<file path="src/rtl/pipe_stage_reg.sv">
// Elastic pipeline-stage register: one main register driving the output plus a
// one-word skid register, so in_ready_o can be registered without losing throughput.
// Also watches the upstream handshake and flags words withdrawn or altered before acceptance.
module pipe_stage_reg #(
    parameter int unsigned          DATA_W  = 64,
    parameter logic [DATA_W-1:0]    NOP_VAL = '0
) (
    input  logic              clk_i,
    input  logic              rst_i,
    input  logic              in_valid_i,
    output logic              in_ready_o,
    input  logic [DATA_W-1:0] in_data_i,
    input  logic              stall_i,
    input  logic              flush_i,
    output logic              out_valid_o,
    input  logic              out_ready_i,
    output logic [DATA_W-1:0] out_data_o,
    output logic [1:0]        occ_o,
    output logic              err_o
);

    typedef enum logic [1:0] {StEmpty, StOne, StTwo} state_e;

    state_e            state_q, state_d;
    logic [DATA_W-1:0] main_q, main_d;
    logic [DATA_W-1:0] skid_q, skid_d;
    logic [DATA_W-1:0] shadow_q;
    logic              pend_q, pend_d;
    logic              err_q, err_d;
    logic              push, pop;

    assign push = in_valid_i & in_ready_o;
    assign pop  = out_valid_o & out_ready_i & ~stall_i;

    // State and storage registers; reset wins over flush.
    always_ff @(posedge clk_i) begin
        if (rst_i) begin
            state_q  <= StEmpty;
            main_q   <= NOP_VAL;
            skid_q   <= NOP_VAL;
            shadow_q <= NOP_VAL;
            pend_q   <= 1'b0;
            err_q    <= 1'b0;
        end else begin
            state_q  <= state_d;
            main_q   <= main_d;
            skid_q   <= skid_d;
            shadow_q <= in_data_i;
            pend_q   <= pend_d;
            err_q    <= err_d;
        end
    end

    // Next-state and datapath selection; flush squashes both held words and this cycle's input.
    always_comb begin
        state_d = state_q;
        main_d  = main_q;
        skid_d  = skid_q;
        if (flush_i) begin
            state_d = StEmpty;
        end else begin
            unique case (state_q)
                StEmpty: begin
                    if (push) begin
                        state_d = StOne;
                        main_d  = in_data_i;
                    end
                end
                StOne: begin
                    if (push && pop) begin
                        main_d = in_data_i;
                    end else if (push) begin
                        state_d = StTwo;
                        skid_d  = in_data_i;
                    end else if (pop) begin
                        state_d = StEmpty;
                    end
                end
                StTwo: begin
                    if (pop) begin
                        state_d = StOne;
                        main_d  = skid_q;
                    end
                end
                default: state_d = StEmpty;
            endcase
        end
    end

    // Protocol monitor: an offer refused last cycle must be repeated unchanged this cycle.
    always_comb begin
        pend_d = in_valid_i & ~in_ready_o & ~flush_i;
        err_d  = err_q;
        if (pend_q && (!in_valid_i || (in_data_i != shadow_q))) begin
            err_d = 1'b1;
        end
    end

    // Outputs decoded purely from registered state, so in_ready has no path from out_ready.
    always_comb begin
        out_valid_o = 1'b0;
        in_ready_o  = 1'b1;
        occ_o       = 2'd0;
        unique case (state_q)
            StEmpty: begin
                out_valid_o = 1'b0;
                in_ready_o  = 1'b1;
                occ_o       = 2'd0;
            end
            StOne: begin
                out_valid_o = 1'b1;
                in_ready_o  = 1'b1;
                occ_o       = 2'd1;
            end
            StTwo: begin
                out_valid_o = 1'b1;
                in_ready_o  = 1'b0;
                occ_o       = 2'd2;
            end
            default: begin
                out_valid_o = 1'b0;
                in_ready_o  = 1'b1;
                occ_o       = 2'd0;
            end
        endcase
        out_data_o = out_valid_o ? main_q : NOP_VAL;
        err_o      = err_q;
    end

endmodule
</file>
<file path="config.mk">
export PLATFORM = asap7
export DESIGN_NAME = pipe_stage_reg
export DESIGN_NICKNAME = d
export VERILOG_FILES = /design/src/rtl/pipe_stage_reg.sv
export SDC_FILE = /design/constraint.sdc
export NUM_CORES = 1
export LEC_CHECK = 0
export ABC_AREA = 1
export BUFFER_PORTS_ARGS = -buffer_cell BUFx2_ASAP7_75t_R
export CORE_ASPECT_RATIO = 1.4
export CORE_MARGIN = 2
export CORE_UTILIZATION = 49
export CORNER = WC
export DETAILED_ROUTE_END_ITERATION = 8
export PLACE_DENSITY = 0.73
export SETUP_SLACK_MARGIN = 15.0
export SYNTH_ARGS = -nofsm -noshare
export SYNTH_HDL_FRONTEND = slang
export SYNTH_SLANG_ARGS = --single-unit
</file>
<file path="constraint.sdc">
# times in ps, capacitances in fF
create_clock -name clk_i -period 490 [get_ports clk_i]
set_input_delay 73.5 -clock clk_i [delete_from_list [all_inputs] [get_ports clk_i]]
set_output_delay 73.5 -clock clk_i [all_outputs]
set_load 2 [all_outputs]
</file>
## Word level (Yosys, flattened, before mapping)

Index checks and enable logic that the tools add are counted.

| word-level totals | value |
|---|---|
| memory bits (writable) | 0 |
| logic and storage cells | 47 |
| memories kept | 0 |
| memory bits (read-only) | 0 |
| latch bits | 0 |
| input port bits | 70 |
| output and inout bits | 69 |
| register bits | 196 |

| cells by class | value |
|---|---|
| eq/ne operators | 8 |
| $lt $le $gt $ge | 0 |
| mux-type cells | 14 |
| multiply operators | 0 |
| div/mod/pow operators | 0 |
| $add $sub $neg | 0 |
| reduce and logical (&&, ||, !) cells | 11 |
| shift-type cells | 0 |
| bitwise gates (word level) | 8 |

Operators by type and width:

| kind | count |
|---|---|
| $mux 64 | 4 |
| $pmux 64 s3 | 1 |
| $ne 64x64->1 | 1 |
| $mux 2 | 5 |
| $ne 2x2->1 const B | 4 |
| $reduce_and 4->1 | 2 |
| $pmux 2 s3 | 1 |
| $and 1x1->1 | 5 |
| $reduce_and 5->1 | 1 |
| $pmux 2 s2 | 1 |
| $reduce_or 2->1 | 2 |
| $ne 3x3->1 const B | 1 |
| $not 1->1 | 3 |
| $reduce_bool 3->1 | 1 |
| $eq 2x1->1 const B | 1 |
| $eq 2x2->1 const B | 1 |
| $logic_and 1x1->1 | 2 |
| $logic_not 2->1 | 1 |
| $mux 1 | 2 |
| $logic_not 1->1 | 1 |
| $logic_or 1x1->1 | 1 |

## Logic depth before layout (Yosys ltp)

Gate-level depths: netlist of run 1.

| logic depth | value |
|---|---|
| depth in word-level cells | 9 |
| mapped depth | 10 |
| depth with buffers taken out | 8 |

## Least setup slack after synthesis of run 1

No wires, ideal clock.

| timing | value |
|---|---|
| path type | register to register |
| from | register state_q[0] |
| to | register main_q[33] |
| path buffers | 2 |
| arrival time | 418.9 ps |
| period minus slack after synthesis | 448.5 ps |
| library setup time | 29.6 ps |
| setup slack | 41.5 ps |
| data required time | 460.4 ps |
| stages on the path, launching flop included | 11 |
| path through | DFFHQNx1 -> INVx2 -> NAND2x2 -> NAND2x2 -> AND3x4 -> AO21x1 -> NAND3x1 -> BUFx6f -> BUFx6f -> OAI21x1 -> NOR2x2 |

| between the ends | value |
|---|---|
| word-level cells in the longest chain between the ends | 8 |
| elaborated cells on any way between the ends | 16 |
| classes of those cells | eq/ne: 5; mux: 3; bitwise: 3; reduce/logical: 5 |

RTL lines:

| element | RTL line | RTL |
|---|---|---|
| start: declaration | 24 | `state_e state_q, state_d;` |
| start signal: assignment | 38 | `state_q <= StEmpty;` |
| start signal: assignment | 45 | `state_q <= state_d;` |
| $eq 2x2->1 or $eq 2x1->1 (tied branches) | 104 | `unique case (state_q)` |
| $reduce_or 2->1 (no line) (*) | n/a |  |
| $mux 1 (*) | 104 |  |
| via out_valid_o | 15 | `output logic out_valid_o,` |
| $and 1x1->1 (*) (2 in a row) | 33 | `assign pop = out_valid_o & out_ready_i & ~stall_i;` |
| $logic_and 1x1->1 | 70 | `if (push && pop) begin` |
| $ne 2x2->1 (no line) | n/a |  |
| $reduce_and 5->1 (no line) (*) | n/a |  |
| end signal: assignment | 46 | `main_q <= main_d;` |
| end: declaration | 25 | `logic [DATA_W-1:0] main_q, main_d;` |

The timed path passes the listed nets; every way through them passes the cells marked *.
A chain may end at the register's enable or synchronous reset.

## Worst setup path after layout of run 1

| timing | value |
|---|---|
| from | register state_q[0] |
| to | output port out_data_o[32] |

| between the ends | value |
|---|---|
| word-level cells in the longest chain between the ends | 4 |
| elaborated cells on any way between the ends | 5 |
| classes of those cells | eq/ne: 2; mux: 2; reduce/logical: 1 |

RTL lines:

| element | RTL line | RTL |
|---|---|---|
| $eq 2x2->1 or $eq 2x1->1 (tied branches) | 104 |  |
| $reduce_or 2->1 (no line) (*) | n/a |  |
| $mux 1 (*) | 104 |  |
| $mux 64 (*) | 126 | `out_data_o = out_valid_o ? main_q : NOP_VAL;` |
| end: declaration | 17 | `output logic [DATA_W-1:0] out_data_o,` |

Every way passes the cells marked *; elsewhere a longest branch is shown, timed or not.

==> impl_metrics.ini, run 1 <==
[yosys]
synthAdderAreaFrac_pct = 0
ys.flop_type = DFFHQNx1
avgSynthCellArea_um2 = 0.131
synth-xor-area-share_pct = 6.74
synth_compound_area_share_pct = 13.6
async_reset_ff_share_pct = 0
syn_inst = 1183
netlist.area_leader.share_pct = 36.9
synth_area_um2 = 155
ys_seq_area_share_pct = 36.9
yosys-top-cells-area = DFFHQNx1 (37%), NOR2x1 (12%), AND2x4 (5.3%)
yosysTopAreaCell = DFFHQNx1
synth_comb_area_leader = simple AND/OR/NAND/NOR gates
syn_nets = 1253
synthTopCellsByCount = NOR2x1 (219), DFFHQNx1 (196), INVx1 (137)
synth_cell_type_count = 26
synth_most_common_cell = NOR2x1
ys_seq_elements = 196
yosysWarnings = 1
yosys.area_share.simple_pct = 30.4

[power]
worst_ir_drop_vdd_mv = 2.49
power.density_mw_per_mm2 = 5080
p_leak_nw = 2340
total_power_w = 0.000919

[timing]
worst_pin_slew_ps = 267
slew_headroom_pct = 16.6
fin_crit_sh_pct = 106
tns_ps = -2089
setup_viol = 124
min_period_ps = 520
timing.fmax_mhz = 1920
layout_setup_ws_ps = -29.6
finClkSkew_ps = 10.1
drv_slew = 0
rsz0062_at_grt = yes
hold_ws_ps = 8.85
hold_viol_final = 0

[routing]
drtIter0Drc = 133
remaining_drc_errors = 0
vias = 9130
ant_nets = 0
wl_mm = 2.68
avgRoutedWirePerCell_um = 1.78
viasPerCell = 6.06
dr.pass1.iters = 4

[cts]
ctsLongestPathBuffers = 2
cts.clk_slew.worst_paths_ps = 27
clock_tree.root_cell = BUFx4
htree_levels = 4
cts_tree = done
cts.sinks = 196
insertion_delay_ps = 131
cts_buffers = 17

[worst_setup_path]
start_kind = flip-flop
worst-setup-path-type = flip-flop to output port
cpMostUsedCell = NAND2x2
cp_num_buf_inv = 4
path_cells = BUFx3 -> NAND2x2 -> NAND2x2 -> INVx4 -> BUFx12f -> NOR2x2 -> BUFx6f
required_ps = 417
critPathMaxStageDelay_ps = 90
cpLargestDelayFamily = buffers and inverters
endpoint_kind = output port
crit_arrival_ps = 446
cp_max_fo = 8
slowest_stage = DFFHQNx1

[cells_and_area]
diodes = 0
finalNetCount = 1410
nFillCells = 1533
area_delta_synth_final_pct = 16.8
drive_above_1_share_pct = 43.3

[placed_design]
hpwl_mm = 1.90
portBuffers = 138
dpl_worst_slack_ps = 16.7
gp_congestion = 0.535

[run_status]
status = complete, but fails checks
violations = negative setup slack

[floorplan]
fp.dieH_um = 25.0
core_area_um2 = 311
die-area_um2 = 476
row_count = 77
start_util_pct = 49.8
die_w_um = 19.0
ios = 139

[global_routing]
grt_max_degree = 77
grt_first_pass_wirelength_mm = 4.28
gr-usage-all-layers_pct = 6.89
grt_pass1_vias = 8879
grt.overflow.total = 0

[worst_hold_path]
hold_class = input port to flip-flop

[job]
cap_violations = 0
[flip-flops by register name, summed over array words and instances (netlist names)]
| signal | cells |
|---|---|
| err_o | 1 |
| skid_q | 64 |
| state_q | 2 |
| shadow_q | 64 |
| main_q | 64 |
| pend_q | 1 |
[where the power goes]
group,internal (W),leakage [nW],switching [W]
clock,0.000188,120,0.000131
combinational,0.000100,1690,0.0000858
sequential,0.000397,534,0.0000144
total,0.000685,2340,0.000231
[cell usage in the layout, fill, tap and decap left out, types with 18 or more instances in the layout]
cell type  count
DFFHQNx1     196
BUFx3         40
OAI21x1       65
AND2x4        56
OA211x2       65
AO21x1        65
INVx1        135
BUFx6f        38
NOR2x2        75
NAND2x1       89
XNOR2x2       18
NOR2x1       200
BUFx2        174
XOR2x2        47
BUFx12f       20
BUFx10        18
[cell families after synthesis]
family	count (synthesis)
AOI/OAI and AO/OA	197
xor gates and xnor gates	65
buffers and inverters	275
DFF	196
and+or+nand+nor	450
[worst reg2reg max path, stage delays in order (launching register included)]
cell and delay, ps:
DFFHQNx1 90, BUFx3 42, NAND2x2 23, NAND2x2 30, BUFx2 42, AND3x4 42, AO21x2 47, NAND3x2 42
BUFx6f 40, BUFx6f 25, BUFx6f 29, OAI21x1 23, NOR2x2 17
[per-layer routing]
metal / routed length (um) / global-route usage [%] / vias to the layer above
M7: 0 / 0 / -
M6: 0 / 0 / 0
M5: 93 / 1.99 / 0
M4: 198 / 3.00 / 81
M3: 1330 / 14.0 / 327
M2: 1060 / 14.6 / 4846
M1: - / - / 3876
[metrics by stage]
stage          utilization, %  cell area [um^2]  instances
2_1_floorplan               -               155       1183
3_3_place_gp             51.7               161       1377
3_5_place_dp             51.7               161       1377
4_1_cts                  56.7               176       1490
5_1_grt                  58.1               181       1506
6_report                 58.1               181       1506
[layout make-up]
class                   count  area [um^2]  area share (%)
clock buffers              28         5.61            3.11
clock inverters             3        0.262           0.145
inverters                 140         6.28            3.48
multi-input cells         712         79.7            44.1
flip-flops and latches    196         57.2            31.6
well taps                 154         4.49            2.48
repair buffers            272         27.1            15.0
repair inverters            1       0.0875          0.0484
[worst paths after layout]
| path | startpoint | end | slack [ps] | cells past startpoint |
|---|---|---|---|---|
| hold / removal | in_data_i[10] | shadow_q[10] | 9 | 4 |
| setup / recovery | state_q[0] | out_data_o[32] | -30 | 7 |
| setup reg to reg | state_q[0] | main_q[11] | -23 | 12 |
| hold reg to reg | err_o | err_o | 81 | 1 |
[repair_timing]
| item | 4_1_cts | 5_1_grt |
|---|---|---|
| setup buffers | 10 | 9 |
| setup endpoints to repair | 65 | 182 |
| gates cloned | 4 | 6 |
| gates resized for setup | 106 | 64 |
| hold endpoints to repair | 67 | 1 |
| pin swaps | 3 | 1 |
| hold buffers | 68 | 1 |
Power figures use the tool's default switching activity.
==> run 2: changes to the inputs <==
Settings changed: ABC_AREA 1 to not set, PLACE_DENSITY 0.73 to 0.74.
==> run 2 against run 1 <==
  * The run still ends with negative setup slack unresolved
  * Combinational power decreased by 30%
  * Die area decreased by 10%
  * Sequential power decreased by 1%
  * Power decreased by 5.5%
  * Largest cell class unchanged
  * First-iteration DRC count increased by 47%
  * Wire length increased by 8.8%
  * Sequential share of layout area increased by 3.5 points
  * Critical path type unchanged
==> impl_metrics.ini, run 2 <==
[worst_setup_path]
endpoint_kind = output port
r2r_end = main_q[46]
required_ps = 417
path_cells = INVx2 -> OR2x2 -> AND2x6 -> BUFx12f -> NOR2x1 -> BUFx3
start_kind = flip-flop
r2r_start = state_q[0]
r2r.worst_path.cells = 7
slowest_stage = DFFHQNx1
r2r_setup_slack_ps = 22
endpoint = out_data_o[44]
worst-setup-path-type = flip-flop to output port
critPathMaxStageDelay_ps = 87
crit_start = state_q[1]
cp_max_fo = 7
crit_arrival_ps = 438

[yosys]
ys_seq_area_share_pct = 42.0
ys_seq_elements = 196
avgSynthCellArea_um2 = 0.139
synth_cell_type_count = 27
ys.flop_type = DFFHQNx1
synth_area_um2 = 136
async_reset_ff_share_pct = 0
syn_inst = 981
synthTopCellsByCount = DFFHQNx1 (196), NOR2x1 (139), BUFx2 (131)
yosysTopAreaCell = DFFHQNx1
netlist.area_leader.share_pct = 42.0
syn_nets = 1051
synth_most_common_cell = DFFHQNx1
yosys-top-cells-area = DFFHQNx1 (42%), NOR2x1 (8.9%), AOI211x1 (8.2%)
yosysWarnings = 1

[cts]
cts.sinks = 196
ctsLongestPathBuffers = 2
cts_buffers = 17
cts.clk_slew.worst_paths_ps = 28
cts_tree = done
insertion_delay_ps = 127
htree_levels = 4
clock_tree.root_cell = BUFx4

[routing]
ant_nets = 0
wl_mm = 2.92
drtIter0Drc = 195
avgRoutedWirePerCell_um = 2.31
dr.pass1.iters = 4
vias = 8901
viasPerCell = 7.04
remaining_drc_errors = 0

[timing]
setup_viol = 65
finClkSkew_ps = 8.53
fin_crit_sh_pct = 104
worst_pin_slew_ps = 244
drv_slew = 0
hold_viol_final = 0
layout_setup_ws_ps = -21.3
slew_headroom_pct = 23.9
rsz0062_at_grt = yes
timing.fmax_mhz = 1960
min_period_ps = 511

[job]
cap_violations = 0

[cells_and_area]
nFillCells = 1322
layout_commonest_cell = DFFHQNx1
utilization_pct = 59.9
design_area_um2 = 163
area_delta_synth_final_pct = 19.8
diodes = 0
final_cell_mix = DFFHQNx1 (196), BUFx2 (167), NOR2x1 (98)
reg_top3 = main_q (64), shadow_q (64), skid_q (64)
drive_above_1_share_pct = 48.8
finalNetCount = 1179

[global_routing]
grt_first_pass_wirelength_mm = 4.46
use_m4_pct = 1.94
grt.overflow.total = 0
gr-usage-all-layers_pct = 8.15
grt_pass1_vias = 8248
grt_max_degree = 83
grt_busiest_layer = M3
grtUsagem2_pct = 17.4
use_m3_pct = 17.4

[placed_design]
placed_area_um2 = 142
gp_congestion = 0.555
portBuffers = 138
hpwl_mm = 2.04

[run_status]
status = complete, but fails checks
violations = negative setup slack

[floorplan]
fp.dieH_um = 23.7
die_w_um = 18.1
ios = 139
row_count = 72
start_util_pct = 50.0
die-area_um2 = 429
core_area_um2 = 272

[power]
power.density_mw_per_mm2 = 5330
total_power_w = 0.000868
p_leak_nw = 2150
worst_ir_drop_vdd_mv = 2.40

[worst_hold_path]
hold_class = input port to flip-flop
-- run 2: final cells by class --
cell class / instances / area [um^2] / share of cell area, %
clock buffer: 27 / 5.70 / 3.50
tap: 144 / 4.20 / 2.58
clock inverter: 4 / 0.846 / 0.519
inverter: 15 / 0.846 / 0.519
timing repair buffer: 248 / 23.8 / 14.6
timing repair inverter: 1 / 0.0875 / 0.0537
multi-input combinational: 630 / 70.3 / 43.1
sequential: 196 / 57.2 / 35.1
-- run 2: worst max-delay path, delay by kind of cell, from the launching register on --
| kind | cells | cell delay (ps) |
|---|---|---|
| buf+inv | 3 | 100 |
| flops | 1 | 87 |
| simple gates | 3 | 115 |
-- run 2: cells by family after synthesis --
logic type | after synthesis | share of synthesized area, %
and+or+nand+nor | 303 | 19.8
AOI/OAI and AO/OA | 295 | 26.1
DFF | 196 | 42.0
buffers and inverters | 156 | 8.22
xor gates and xnor gates | 31 | 3.83
-- run 2: worst min path at each step --
stage / startpoint / endpoint / slack [ps] / cells after the start
2_1_floorplan: in_valid_i / pend_q / 76 / 1
3_3_place_gp: main_q[29] / main_q[29] / 103 / 2
3_5_place_dp: main_q[40] / main_q[40] / 103 / 2
4_1_cts: in_data_i[11] / shadow_q[11] / 10 / 3
5_1_grt: in_data_i[11] / shadow_q[11] / 5 / 3
6_report: in_data_i[62] / shadow_q[62] / 13 / 3
-- run 2: per-stage QoR --
step	TNS (ps)	std cells	setup WS, ps	hold WS, ps
after floorplan	0	981	67.6	76.4
after global placement	0	1146	52.9	103
after detailed placement	0	1146	37.8	103
after CTS	-915	1257	-19.0	9.77
after global routing	-1877	1265	-32.8	5.39
final	-1041	1265	-21.3	12.9
-- run 2: repair_timing --
| item | CTS | global route |
|---|---|---|
| pin swaps | 1 | 1 |
| hold buffers | 66 | 0 |
| resized for setup | 140 | 39 |
| gates cloned | 8 | 1 |
| endpoints found under the hold margin | 66 | 0 |
| setup buffers | 6 | 7 |
| setup endpoints to repair | 66 | 67 |
-- run 2: report_power, final --
| part | internal (W) | switching (W) | total [W] |
|---|---|---|---|
| Combinational | 0.0000689 | 0.0000616 | 0.000132 |
| Sequential | 0.000393 | 0.0000136 | 0.000407 |
| Clock | 0.000195 | 0.000135 | 0.000329 |
-- run 2: routing by layer --
layer  part of all wire [%]  wire length (um)  vias to the layer above
M1                        -                 -                     3531
M2                       37              1090                     4867
M3                       51              1500                      413
M4                      6.7               196                       90
M5                      4.5               132                        0
M6                        0                 0                        0
M7                        0                 0                        -
==> run 3: changes to the inputs <==
Settings changed: CTS_CLUSTER_SIZE set to 40.
Clock period 490 ps to 610 ps, I/O delays scaled along.
==> run 3 against run 2 <==
  * The run now ends clean
  * Flip-flop and latch count unchanged
  * Critical path depth decreased by 1
  * Power fell by 24%
  * Cell count is 4.7% lower
  * Worst hold slack worse by 5.6 ps
  * Wire length down 5.8%
  * Global-route usage down 0.41 points
  * Worst setup slack gained 50 ps
  * First-iteration DRC count down 4.1%
  * Combinational power shrank 30%
  * Largest power group unchanged
==> impl_metrics.ini, run 3 (synthesized netlist as in run 2, its figures left out) <==
[floorplan]
start_util_pct = 50.0
ios = 139
die-area_um2 = 429
die_w_um = 18.1
core_area_um2 = 272
row_count = 72
fp.dieH_um = 23.7

[worst_setup_path]
crit_start = state_q[0]
start_kind = flip-flop
cp_max_fo = 21
r2r_end = main_q[63]
r2r.worst_path.cells = 7
r2r_start = state_q[1]
crit_arrival_ps = 490
r2r_setup_slack_ps = 120
endpoint = out_data_o[8]
worst-setup-path-type = flip-flop to output port
required_ps = 519
endpoint_kind = output port

[routing]
dr.pass1.iters = 3
ant_nets = 0
vias = 8533
viasPerCell = 7.08
remaining_drc_errors = 0
wl_mm = 2.75
avgRoutedWirePerCell_um = 2.28
drtIter0Drc = 187

[cts]
cts_buffers = 17
ctsLongestPathBuffers = 2
clock_tree.root_cell = BUFx4
insertion_delay_ps = 127
cts_tree = done
cts.clk_slew.worst_paths_ps = 27
htree_levels = 4
cts.sinks = 196

[power]
p_leak_nw = 1770
total_power_w = 0.000657
worst_ir_drop_vdd_mv = 2.03
power.density_mw_per_mm2 = 4370

[timing]
rsz0062_at_grt = yes
worst_pin_slew_ps = 249
min_period_ps = 581
tns_ps = 0
finClkSkew_ps = 8.36
drv_slew = 0
timing.fmax_mhz = 1720
setup_viol = 0
hold_ws_ps = 7.32
slew_headroom_pct = 22.1
hold_viol_final = 0
fin_crit_sh_pct = 95.3

[cells_and_area]
reg_top3 = main_q (64), shadow_q (64), skid_q (64)
final_cell_mix = DFFHQNx1 (196), BUFx2 (173), NOR2x1 (139)
drive_above_1_share_pct = 41.9
layout_commonest_cell = DFFHQNx1
nFillCells = 1401
diodes = 0
area_delta_synth_final_pct = 10.5
finalNetCount = 1118

[run_status]
status = finished clean

[worst_hold_path]
hold_class = input port to flip-flop

[placed_design]
portBuffers = 138
gp_congestion = 0.553
hpwl_mm = 2.05

[global_routing]
grt.overflow.total = 0
grt_pass1_vias = 7851
gr-usage-all-layers_pct = 7.73
grt_max_degree = 62
grt_first_pass_wirelength_mm = 4.23

[job]
cap_violations = 0
==> run 3: cell types whose count changed in the layout (fill, tap and decap cells not counted), moves of 5 or more <==
| cell | before | now |
|---|---|---|
| BUFx6f | 50 | 4 |
| BUFx12f | 8 | 1 |
| BUFx3 | 15 | 3 |
| NOR2x1 | 98 | 139 |
| BUFx10 | 22 | 17 |
| NOR2x2 | 41 | 0 |
| BUFx2 | 167 | 173 |
==> run 3: worst min-delay path by stage <==
stage / startpoint / endpoint / slack [ps] / cells after the start
after global placement: main_q[28] / main_q[28] / 102 / 2
after floorplan: in_valid_i / pend_q / 94 / 1
after detailed placement: main_q[25] / main_q[25] / 103 / 2
final: in_data_i[10] / shadow_q[10] / 7 / 2
after CTS: in_data_i[38] / shadow_q[38] / 0.3 / 2
after global routing: in_data_i[54] / shadow_q[54] / 0.007 / 2
==> run 3: what timing repair did <==
action,in CTS,in global routing
hold buffers,5,19
endpoints found under the hold margin,8,19
endpoints found under the setup margin,50,44
resized for setup,3,3
setup buffers,5,1
pin swaps,0,1
==> run 3: power by group <==
| group | internal, W | total, W | switching [W] |
|---|---|---|---|
| Sequential | 0.000315 | 0.000325 | 0.00000939 |
| Clock | 0.000125 | 0.000239 | 0.000113 |
| Combinational | 0.0000469 | 0.0000930 | 0.0000450 |
| Total | 0.000487 | 0.000657 | 0.000168 |
==> run 3: metal layers <==
metal,routed length [um],vias to the layer above,global-route usage [%]
M7,0,-,0
M6,0,0,0
M5,156,2,3.46
M4,215,96,2.60
M3,1370,355,15.8
M2,1000,4664,15.8
M1,-,3416,-
==> run 3: worst max-delay path: stages, from the launching register on <==
cell and delay, ps:
DFFHQNx1 107, NAND2x2 48, AND2x2 44, BUFx4 79, NOR2x1 39, BUFx2 42
==> run 3: stage by stage <==
stage	area (um^2)	cells	setup slack (ps)	utilization [%]
final	150	1205	28.9	55.3
after global routing	150	1205	5.76	55.3
after CTS	149	1185	16.5	54.7
after detailed placement	142	1143	117	52.2
after global placement	142	1143	125	52.2
after floorplan	136	981	170	-
==> run 3: cell type report <==
type / instances / area, um^2 / share of cell area, %
timing repair buffer: 189 / 14.7 / 9.76
inverter: 15 / 0.773 / 0.514
multi-input combinational: 629 / 67.6 / 45.0
sequential: 196 / 57.2 / 38.0
tap: 144 / 4.20 / 2.79
clock buffer: 23 / 4.43 / 2.95
clock inverter: 9 / 1.43 / 0.951
